[src/rtl/uart_tx_fifo.sv]
// Byte FIFO feeding a UART transmitter over its TX_DV / TX_BYTE / DONE handshake.
// One byte is issued per frame; the sequencer waits for DONE to fall and rise again before the next.
module uart_tx_fifo #(
   parameter int DEPTH  = 16,
   parameter int ADDR_W = $clog2(DEPTH)
) (
   input  logic              clk_i,
   input  logic              rst_i,
   input  logic              wr_en_i,
   input  logic [7:0]        wr_data_i,
   output logic              full_o,
   output logic              empty_o,
   output logic [ADDR_W:0]   count_o,
   output logic              overflow_o,
   output logic              tx_dv_o,
   output logic [7:0]        tx_byte_o,
   input  logic              tx_done_i
);

   typedef enum logic [1:0] {
      S_IDLE      = 2'd0,
      S_ISSUE     = 2'd1,
      S_WAIT_BUSY = 2'd2,
      S_WAIT_DONE = 2'd3
   } state_t;

   localparam logic [ADDR_W:0] FULL_COUNT = DEPTH[ADDR_W:0];

   state_t            state_q, state_d;
   logic [7:0]        mem_q [DEPTH];
   logic [ADDR_W-1:0] wr_ptr_q, wr_ptr_d;
   logic [ADDR_W-1:0] rd_ptr_q, rd_ptr_d;
   logic [ADDR_W:0]   count_q, count_d;
   logic              overflow_q, overflow_d;
   logic              tx_dv_q, tx_dv_d;
   logic [7:0]        tx_byte_q;
   logic              wr_accept;
   logic              pop;

   assign full_o     = (count_q == FULL_COUNT);
   assign empty_o    = (count_q == '0);
   assign count_o    = count_q;
   assign overflow_o = overflow_q;
   assign tx_dv_o    = tx_dv_q;
   assign tx_byte_o  = tx_byte_q;

   // FULL is judged on the pre-edge count, so a same-cycle pop never rescues a write
   assign wr_accept = wr_en_i && !full_o;
   assign pop       = (state_q == S_IDLE) && !empty_o && tx_done_i;

   always_comb begin
      wr_ptr_d   = wr_ptr_q;
      rd_ptr_d   = rd_ptr_q;
      count_d    = count_q;
      overflow_d = overflow_q;
      if (wr_accept) begin
         wr_ptr_d = wr_ptr_q + 1'b1;
      end
      if (wr_en_i && full_o) begin
         overflow_d = 1'b1;
      end
      if (pop) begin
         rd_ptr_d = rd_ptr_q + 1'b1;
      end
      case ({wr_accept, pop})
         2'b10:   count_d = count_q + 1'b1;
         2'b01:   count_d = count_q - 1'b1;
         default: count_d = count_q;
      endcase
   end

   // Next-state logic; DONE during ISSUE is stale, hence the mandatory busy/done round trip
   always_comb begin
      state_d = state_q;
      case (state_q)
         S_IDLE:      if (pop) state_d = S_ISSUE;
         S_ISSUE:     state_d = S_WAIT_BUSY;
         S_WAIT_BUSY: if (!tx_done_i) state_d = S_WAIT_DONE;
         S_WAIT_DONE: if (tx_done_i) state_d = S_IDLE;
         default:     state_d = S_IDLE;
      endcase
   end

   always_comb begin
      tx_dv_d = (state_d == S_ISSUE);
   end

   always_ff @(posedge clk_i or posedge rst_i) begin
      if (rst_i) begin
         state_q    <= S_IDLE;
         wr_ptr_q   <= '0;
         rd_ptr_q   <= '0;
         count_q    <= '0;
         overflow_q <= 1'b0;
         tx_dv_q    <= 1'b0;
      end else begin
         state_q    <= state_d;
         wr_ptr_q   <= wr_ptr_d;
         rd_ptr_q   <= rd_ptr_d;
         count_q    <= count_d;
         overflow_q <= overflow_d;
         tx_dv_q    <= tx_dv_d;
      end
   end

   // Storage has no reset so it can map onto block RAM
   always_ff @(posedge clk_i) begin
      if (wr_accept) begin
         mem_q[wr_ptr_q] <= wr_data_i;
      end
   end

   always_ff @(posedge clk_i or posedge rst_i) begin
      if (rst_i) begin
         tx_byte_q <= 8'h00;
      end else if (pop) begin
         tx_byte_q <= mem_q[rd_ptr_q];
      end
   end

endmodule

[config.mk]
export PLATFORM = asap7
export DESIGN_NAME = uart_tx_fifo
export DESIGN_NICKNAME = d
export VERILOG_FILES = /design/src/rtl/uart_tx_fifo.sv
export SDC_FILE = /design/constraint.sdc
export NUM_CORES = 1
export LEC_CHECK = 0
export ABC_CLOCK_PERIOD_IN_PS = 760
export BUFFER_PORTS_ARGS = -buffer_cell BUFx4_ASAP7_75t_R
export CAP_MARGIN = 20
export CORE_AREA = 1 1 27.7 14.6
export CORNER = WC
export DETAILED_ROUTE_END_ITERATION = 7
export DIE_AREA = 0 0 28.7 15.6
export MAX_ROUTING_LAYER = M5
export SKIP_CTS_REPAIR_TIMING = 1
export SYNTH_ARGS = -nofsm -noshare
export SYNTH_HDL_FRONTEND = slang
export SYNTH_SLANG_ARGS = --single-unit
[constraint.sdc]
# times in ps, capacitances in fF
create_clock -name clk_i -period 760 [get_ports clk_i]
set_input_delay 190 -clock clk_i [delete_from_list [all_inputs] [get_ports clk_i]]
set_output_delay 190 -clock clk_i [all_outputs]
set_load 5 [all_outputs]
==> flow_summary.ini, run 1 <==
[synth]
avgSynthCellArea_um2 = 0.1336
synth_warnings = 1
synthTopCellsByArea = DFFHQNx1 35%, NOR2x1 11%, AO21x1 11%
syn_area_um2 = 105.5
synth_top_area_share_pct = 35.37
synth_most_common_cell = NOR2x1
synth_common_cells = 134 x NOR2x1, 129 x AO21x1, 128 x DFFHQNx1
ys_seq_area_share_pct = 44.35
async_reset_ff_share_pct = 16.34
synth-seq-cells = 153
ys_types = 32
ys_dominant_reg_cell = DFFHQNx1
synth_area_leader_cell = DFFHQNx1
syn_inst = 790

[clock_network]
clock_path_buffers = 2
cts-buffers-inserted = 17
clk_pin_slew_ps = 20
cts_tree = done
clk_latency_ps = 116
root_buffer = BUFx8
cts-htree-levels = 4
clock-sinks = 153

[drt]
wire_per_inst_um = 2.272
wl_m4_um = 196
drt-vias-per-instance = 7.120
postRouteAntennaNets = 0
first_pass_iters = 4
drt-initial-drc-count = 181
dr_wl_m3_um = 798
routed_wl_mm = 2.158
wl_m2_mm = 1.137
vias = 6764
drc = 0

[cells_and_area]
regArea_um2 = 46.80
antenna_cells = 0
fillCellCount = 1615
multi_input_area_um2 = 48.57
design_area_um2 = 116.0
final_net_count = 824
instances_no_fill = 950
layout-drive-gt1-share_pct = 25.12
area_growth_pct = 9.934

[sta]
min_period_ps = 583.3
slew_viol_final = 0
slew_headroom_pct = 19.90
rsz0062_at_grt = no
final.setup.tns_ps = 0
setup_ws_ps = 176.7
timing.fmax_mhz = 1714
setup_viol = 0
tightest_slew_ps = 256.3
fin_crit_sh_pct = 76.75
finalHoldViolations = 0
skew_ps = 10.56

[worst_setup_path]
critPathLaunchType = flop
cpPeakStageDelay_ps = 150
endpoint_kind = flop
reg2reg_slack_ps = 177
reg2reg_depth = 6
crit_slowest_cell = AND4x1
worst-setup-path-type = reg -> reg
r2r_end = mem_q[12][7]$_DFFE_PP_
cp.required_ps = 862
r2r-start = count_o[3]$_DFFE_PP0P_
worstPathArrival_ps = 685
critical_path_peak_fanout = 16
crit_chain = AND4x2 -> AOI21x1 -> BUFx2 -> AND4x1 -> NOR2x1 -> AO21x1

[global_routing]
grt_use_m3_pct = 8.663
use_m4_pct = 2.526
busiest_layer = M2
first_global_vias = 5819
overflow = 0
grt_max_degree = 62
grt_pass1_wl_mm = 3.300
m2_usage_pct = 17.22
gr-usage-all-layers_pct = 7.716

[power_and_ir_drop]
total_leakage_power_nw = 1190
ir_worst_vdd_v = 0.003217
p_total_mw = 1.146
power_density_nw_per_um2 = 9882

[min_path]
hold_class = reg -> reg
min_to = overflow_o$_DFFE_PP0P_
holdPathStages = 2
worstHoldStart = overflow_o$_DFFE_PP0P_

[outcome]
status = complete, no violations

[place]
io_buffers = 28
post_dp_cell_area_um2 = 107.8
gp_congestion = 0.6039
dp_cells = 918
dp_hpwl_mm = 1.439
post-place-ws_ps = 120.5

[floorplanning]
die-area_um2 = 447.7
io_pins = 29
start_util_pct = 29.36
num_rows = 50
die_h_um = 15.60
core_area_um2 = 359.4
fp.dieW_um = 28.70

[job]
drv_cap = 0
## how the worst max path moves through the flow
stage | start | endpoint | slack (ps) | cells past startpoint
floorplan | tx_done_i | count_o[3]$_DFFE_PP0P_ | 195 | 10
global placement | tx_done_i | count_o[3]$_DFFE_PP0P_ | 126 | 11
detailed placement | wr_en_i | mem_q[12][7]$_DFFE_PP_ | 120 | 7
CTS | count_o[0]$_DFFE_PP0P_ | full_o | 176 | 3
global route | count_o[3]$_DFFE_PP0P_ | mem_q[12][7]$_DFFE_PP_ | 160 | 6
finish | count_o[3]$_DFFE_PP0P_ | mem_q[12][7]$_DFFE_PP_ | 177 | 6
## registers in the layout (all words and copies together) (netlist names)
signal,count
count_o,5
mem_q,128
overflow_o,1
rd_ptr_q,4
state_q,2
tx_byte_o,8
tx_dv_o,1
wr_ptr_q,4
## stage by stage
step / util, % / hold slack, ps
floorplan: - / 93.21
global placement: 30.01 / 100.1
detailed placement: 30.01 / 99.84
CTS: 32.28 / 96.97
global route: 32.28 / 97.06
finish: 32.28 / 98.81
## layout by cell type, fill, tap and decap left out, types with 2 or more instances in the layout
| cell | Yosys | routed |
|---|---|---|
| NAND2x1 | 67 | 67 |
| AND5x2 | 8 | 8 |
| BUFx16f | 0 | 16 |
| OA33x2 | 16 | 16 |
| NOR2x1 | 134 | 134 |
| AND2x2 | 5 | 5 |
| AND4x1 | 8 | 8 |
| TIEHIx1 | 1 | 25 |
| BUFx24 | 0 | 2 |
| OR2x2 | 2 | 2 |
| AND3x1 | 4 | 4 |
| OA211x2 | 64 | 64 |
| OR3x1 | 2 | 2 |
| AOI21x1 | 2 | 2 |
| INVx2 | 2 | 2 |
| DFFASRHQNx1 | 25 | 25 |
| BUFx4 | 0 | 28 |
| INVx1 | 87 | 87 |
| OA21x2 | 11 | 11 |
| INVx5 | 0 | 3 |
| XNOR2x2 | 9 | 9 |
| INVx6 | 0 | 3 |
| AO21x2 | 14 | 14 |
| INVx3 | 0 | 2 |
| BUFx2 | 31 | 11 |
| AO21x1 | 129 | 129 |
| OR4x1 | 2 | 2 |
| DFFHQNx1 | 128 | 128 |
## routing by layer
metal / share of wire, % / up-vias
M1: - / 2649
M2: 53 / 3788
M3: 37 / 295
M4: 9.1 / 32
M5: 1.2 / 0
M6: 0 / 0
M7: 0 / -
## worst max-delay path, delay by kind of cell, from the launching register on
| family | cells | cell delay [ps] |
|---|---|---|
| AND/OR/NAND/NOR | 3 | 254 |
| flip-flops | 1 | 118 |
| AO/OA/AOI/OAI | 2 | 109 |
| buffers and inverters | 1 | 81 |
## area by class of cell
class / instances / share of cell area, %
multi-input cells: 485 / 41.86
flip-flops and latches: 153 / 40.34
clock buffers: 21 / 5.492
inverters: 89 / 3.381
repair buffers: 40 / 3.268
well taps: 126 / 3.167
clock inverters: 11 / 1.546
tie cells: 25 / 0.9426
## power by group
group,total (mW),internal (mW),switching [mW]
logic,0.451,0.246,0.204
clock network,0.241,0.149,0.0916
registers,0.455,0.370,0.0845
total,1.15,0.765,0.380
## cell families (layout without fill, tap and decap cells)
group | Yosys count | in the layout | share of synthesized area [%]
other | 1 | 25 | 0.04145
AND/OR/NAND/NOR | 235 | 235 | 21.32
buffers and inverters | 151 | 161 | 9.588
XOR/XNOR | 10 | 10 | 1.520
flip-flops | 153 | 153 | 44.35
AO/OA/AOI/OAI | 238 | 238 | 22.87
adder cells (fa/ha/maj) | 2 | 2 | 0.3178
(Power assumes the default switching activity.)
==> run 2: changes to the inputs <==
ABC_AREA = 1   (was default)
ABC_CLOCK_PERIOD_IN_PS = 522   (was 760)
CORE_AREA = 1 1 27.9 14.7   (was 1 1 27.7 14.6)
DIE_AREA = 0 0 28.9 15.7   (was 0 0 28.7 15.6)
clock period = 522 ps   (was 760 ps; I/O delays follow)
==> flow_summary.ini, run 2 <==
[outcome]
status = complete, no violations

[cells_and_area]
final_core_util_pct = 33.10
largest_register_ffs = 128
area_growth_pct = 11.41
top_register = mem_q
instances_no_fill = 984
final_net_count = 858
fillCellCount = 1636
final_cell_mix = 158 x NAND2x1, 148 x OA21x2, 128 x DFFHQNx1, 76 x INVx1, 38 x NOR2x1
antenna_cells = 0
final_common_cell = NAND2x1
regArea_um2 = 46.80
multi_input_area_um2 = 50.59
design_area_um2 = 119.9
layout-drive-gt1-share_pct = 32.87

[worst_setup_path]
cp.required_ps = 392
reg2reg_depth = 10
cpPeakStageDelay_ps = 110
worstPathArrival_ps = 366
endpoint_kind = primary output
startpoint = count_o[4]$_DFFE_PP0P_
critical_path_peak_fanout = 4
r2r-start = count_o[0]$_DFFE_PP0P_
crit_chain = BUFx2 -> INVx1 -> NOR2x1 -> BUFx4
critPathLaunchType = flop
worst-setup-path-type = reg -> out
crit_slowest_cell = DFFASRHQNx1

[clock_network]
clk_latency_ps = 116
cts-htree-levels = 4
root_buffer = BUFx8
clock-sinks = 153
clock_path_buffers = 2
cts_tree = done
clk_pin_slew_ps = 20
cts-buffers-inserted = 17

[place]
io_buffers = 28
dp_cells = 948
post-place-ws_ps = 21.66
post_dp_cell_area_um2 = 112.0
dp_hpwl_mm = 1.603
gp_congestion = 0.6212

[min_path]
holdPathStages = 2
hold_class = in -> reg
worstHoldStart = tx_done_i

[synth]
synth_area_leader_cell = DFFHQNx1
synth-adder-area-share_pct = 0.1896
synth-simple-area-share_pct = 19.29
synthTopCellsByArea = DFFHQNx1 35%, OA21x2 14%, NAND2x1 13%
ys_dominant_reg_cell = DFFHQNx1
synth_most_common_cell = NAND2x1
async_reset_ff_share_pct = 16.34
ys_seq_area_share_pct = 43.48
synth-xor-area-share_pct = 2.086
synth-seq-cells = 153
synth_top_area_share_pct = 34.67
syn_inst = 795
avgSynthCellArea_um2 = 0.1354
synth_comb_area_leader = compound AO/OA/AOI/OAI gates
syn_area_um2 = 107.6
synth_common_cells = 158 x NAND2x1, 148 x OA21x2, 128 x DFFHQNx1
synth-compound-area-share_pct = 25.44
ys_types = 30
synth_warnings = 1

[sta]
skew_ps = 11.13
timing.fmax_mhz = 2014
slew_viol_final = 0
final.setup.tns_ps = 0
finalHoldViolations = 0
min_period_ps = 496.5
setup_viol = 0
rsz0062_at_grt = no
slew_headroom_pct = 44.10
hold-worst-slack_ps = 42.33
fin_crit_sh_pct = 95.12
setup_ws_ps = 25.45
tightest_slew_ps = 178.9

[global_routing]
grt_pass1_wl_mm = 3.530
gr-usage-all-layers_pct = 8.381
first_global_vias = 5989
overflow = 0
grt_max_degree = 28

[power_and_ir_drop]
p_total_mw = 1.704
total_leakage_power_nw = 1330
ir_worst_vdd_v = 0.004425
power_density_nw_per_um2 = 14210

[floorplanning]
die_h_um = 15.70
core_area_um2 = 362.3
start_util_pct = 29.71
num_rows = 50
io_pins = 29
die-area_um2 = 453.7
fp.dieW_um = 28.90

[drt]
drt-initial-drc-count = 86
first_pass_iters = 3
routed_wl_mm = 2.381
dr_wl_m3_um = 843
vias = 7140
postRouteAntennaNets = 0
wire_per_inst_um = 2.420
wl_m2_mm = 1.258
wl_m4_um = 244
drt-vias-per-instance = 7.256
drc = 0

[job]
drv_cap = 0
run 2: per-layer routing:
layer / GRT usage, % / up-vias / part of all wire (%)
M1: - / 2673 / -
M2: 19.37 / 4064 / 53
M3: 9.007 / 369 / 35
M4: 2.405 / 34 / 10
M5: 1.215 / 0 / 1.4
M6: - / 0 / 0
M7: - / - / 0
run 2: layout make-up:
| type | instances | share of cell area (%) |
|---|---|---|
| tie | 25 | 0.9119 |
| sequential | 153 | 39.03 |
| clock buffer | 24 | 5.763 |
| inverter | 78 | 2.869 |
| timing repair buffer | 69 | 5.617 |
| multi-input combinational | 501 | 42.19 |
| clock inverter | 8 | 0.5593 |
| tap | 126 | 3.064 |
run 2: worst max-delay path, delay by kind of cell, from the launching register on:
family / cells / cell delay, ps
flip-flops: 1 / 110
buffers and inverters: 3 / 122
AND/OR/NAND/NOR: 1 / 19
run 2: final timing paths:
kind | slack, ps | endpoint
min in group asynchronous | 97 | count_o[1]$_DFFE_PP0P_
worst max-delay path | 25 | empty_o
worst min register to register | 87 | tx_byte_o[7]$_DFFE_PP0P_
worst min-delay path | 42 | state_q[0]$_DFF_PP0_
worst max register to register | 28 | count_o[3]$_DFFE_PP0P_
max in group asynchronous | 371 | wr_ptr_q[1]$_DFFE_PP0P_
run 2: logic make-up after synthesis:
group	after synthesis
flip-flops	153
buffers and inverters	140
adder cells (fa/ha/maj)	1
AND/OR/NAND/NOR	231
XOR/XNOR	14
AO/OA/AOI/OAI	255
other	1
run 2: report_power, final:
part	leakage (nW)	switching, mW	total, mW	internal (mW)
clock network	161	0.124	0.352	0.228
logic	686	0.352	0.727	0.375
registers	483	0.108	0.625	0.517
==> run 3: changes to the inputs <==
CORE_AREA = 1 1 20.8 11.2   (was 1 1 27.9 14.7)
DIE_AREA = 0 0 21.8 12.2   (was 0 0 28.9 15.7)
PLACE_DENSITY = 0.77   (was default)
==> flow_summary.ini, run 3 (same netlist as run 2, synthesis figures left out) <==
[floorplanning]
start_util_pct = 54.52
fp.dieW_um = 21.80
num_rows = 37
io_pins = 29
die-area_um2 = 266.0
core_area_um2 = 197.4
die_h_um = 12.20

[place]
dp_hpwl_mm = 1.532
gp_congestion = 0.6416
io_buffers = 28

[drt]
postRouteAntennaNets = 0
first_pass_iters = 4
wire_per_inst_um = 2.332
drt-vias-per-instance = 7.581
routed_wl_mm = 2.180
wl_m4_um = 271
dr_wl_m3_um = 950
vias = 7088
drc = 0
wl_m2_um = 926
drt-initial-drc-count = 114

[cells_and_area]
top_register = mem_q
layout-drive-gt1-share_pct = 33.22
final_common_cell = NAND2x1
largest_register_ffs = 128
final_core_util_pct = 58.85
final_cell_mix = 158 x NAND2x1, 148 x OA21x2, 128 x DFFHQNx1, 75 x INVx1, 38 x NOR2x1
area_growth_pct = 7.937
antenna_cells = 0
final_net_count = 862

[sta]
rsz0062_at_grt = no
setup_viol = 0
slew_viol_final = 0
min_period_ps = 505.9
fin_crit_sh_pct = 96.91
skew_ps = 7.958
final.setup.tns_ps = 0
slew_headroom_pct = 43.89
finalHoldViolations = 0
timing.fmax_mhz = 1977
tightest_slew_ps = 179.5

[worst_setup_path]
critPathLaunchType = flop
worstPathArrival_ps = 600
worst-setup-path-type = reg -> reg
endpoint_kind = flop
critical_path_peak_fanout = 10
cp.required_ps = 616

[clock_network]
cts-buffers-inserted = 17
cts-htree-levels = 4
clk_latency_ps = 126
clock_path_buffers = 2
clk_pin_slew_ps = 22
root_buffer = BUFx4
clock-sinks = 153
cts_tree = done

[power_and_ir_drop]
p_switching_mw = 0.5571
power_frac_seq_pct = 38.9
pwr-share-clk_pct = 15.8
p_sw_share_pct = 34.78
combPwrFrac_pct = 45.3
p_int_mw = 1.043
power_density_nw_per_um2 = 13780
ir_worst_vdd_v = 0.004919
total_leakage_power_nw = 1273
p_total_mw = 1.601

[global_routing]
gr-usage-all-layers_pct = 13.44
first_global_vias = 6563
grt_max_degree = 28
grt_pass1_wl_mm = 3.441
overflow = 0

[outcome]
status = complete, no violations

[job]
drv_cap = 0

[min_path]
hold_class = in -> async
-- run 3: changes by cell type in the layout (fill, tap and decap cells not counted) --
cell | before | now
BUFx16f | 16 | 0
BUFx2 | 26 | 28
BUFx8 | 1 | 0
BUFx24 | 3 | 1
BUFx3 | 8 | 11
BUFx4f | 0 | 5
INVx2 | 2 | 3
BUFx6f | 10 | 7
BUFx4 | 28 | 29
INVx1 | 76 | 75
INVx5 | 3 | 0
INVx3 | 5 | 4
BUFx10 | 0 | 18
-- run 3: layout make-up --
class | instances | area [um^2]
Timing Repair Buffer | 73 | 6.853
Inverter | 78 | 3.455
Clock inverter | 4 | 0.2916
Sequential cell | 153 | 46.80
Tie cell | 25 | 1.094
Multi-Input combinational cell | 501 | 50.59
Fill cell | 930 | 81.25
Tap cell | 74 | 2.158
Clock buffer | 27 | 4.943
-- run 3: layer usage --
layer / part of all wire (%) / global-route usage (%) / up-vias
M7: 0 / - / -
M6: 0 / - / 0
M5: 1.4 / 1.870 / 0
M4: 12 / 3.591 / 43
M3: 44 / 18.54 / 453
M2: 42 / 26.61 / 3912
M1: - / - / 2680
-- run 3: power by group through the flow --
stage | logic [mW] | clock network, mW | registers [mW]
after CTS | 0.714 | 0.254 | 0.623
after global routing | 0.758 | 0.263 | 0.631
final | 0.726 | 0.253 | 0.622
after floorplan | 0.627 | 0 | 0.614
after global placement | 0.699 | 0 | 0.628
after detailed placement | 0.711 | 0 | 0.631
-- run 3: worst paths after layout --
check / startpoint / endpoint / slack [ps] / cells after the start
worst max-delay path: count_o[3]$_DFFE_PP0P_ / count_o[1]$_DFFE_PP0P_ / 16 / 9
worst min-delay path: rst_i / overflow_o$_DFFE_PP0P_ / 18 / 2
worst max register to register: count_o[3]$_DFFE_PP0P_ / count_o[1]$_DFFE_PP0P_ / 16 / 9
worst min register to register: tx_byte_o[7]$_DFFE_PP0P_ / tx_byte_o[7]$_DFFE_PP0P_ / 85 / 1
max in group asynchronous: rst_i / wr_ptr_q[3]$_DFFE_PP0P_ / 383 / 3
min in group clk_i: tx_done_i / state_q[0]$_DFF_PP0_ / 31 / 2
-- run 3: stage by stage --
step,hold slack [ps],cells,worst slack [ps],cell area [um^2]
finish,17.75,935,16.12,116.2
global route,9.716,935,1.339,116.2
CTS,14.57,927,7.361,115.5
detailed placement,84.65,896,5.919,110.3
global placement,83.78,896,14.00,110.3
floorplan,80.21,819,23.78,108.7
-- run 3: worst max-delay path: stages (launching register included) --
cell,delay [ps]
DFFASRHQNx1,104
AND2x4,45
NAND2x2,25
OAI21x1,56
BUFx6f,48
NAND2x2,18
BUFx2,52
XOR2x2,49
XOR2x2,48
AO21x1,27
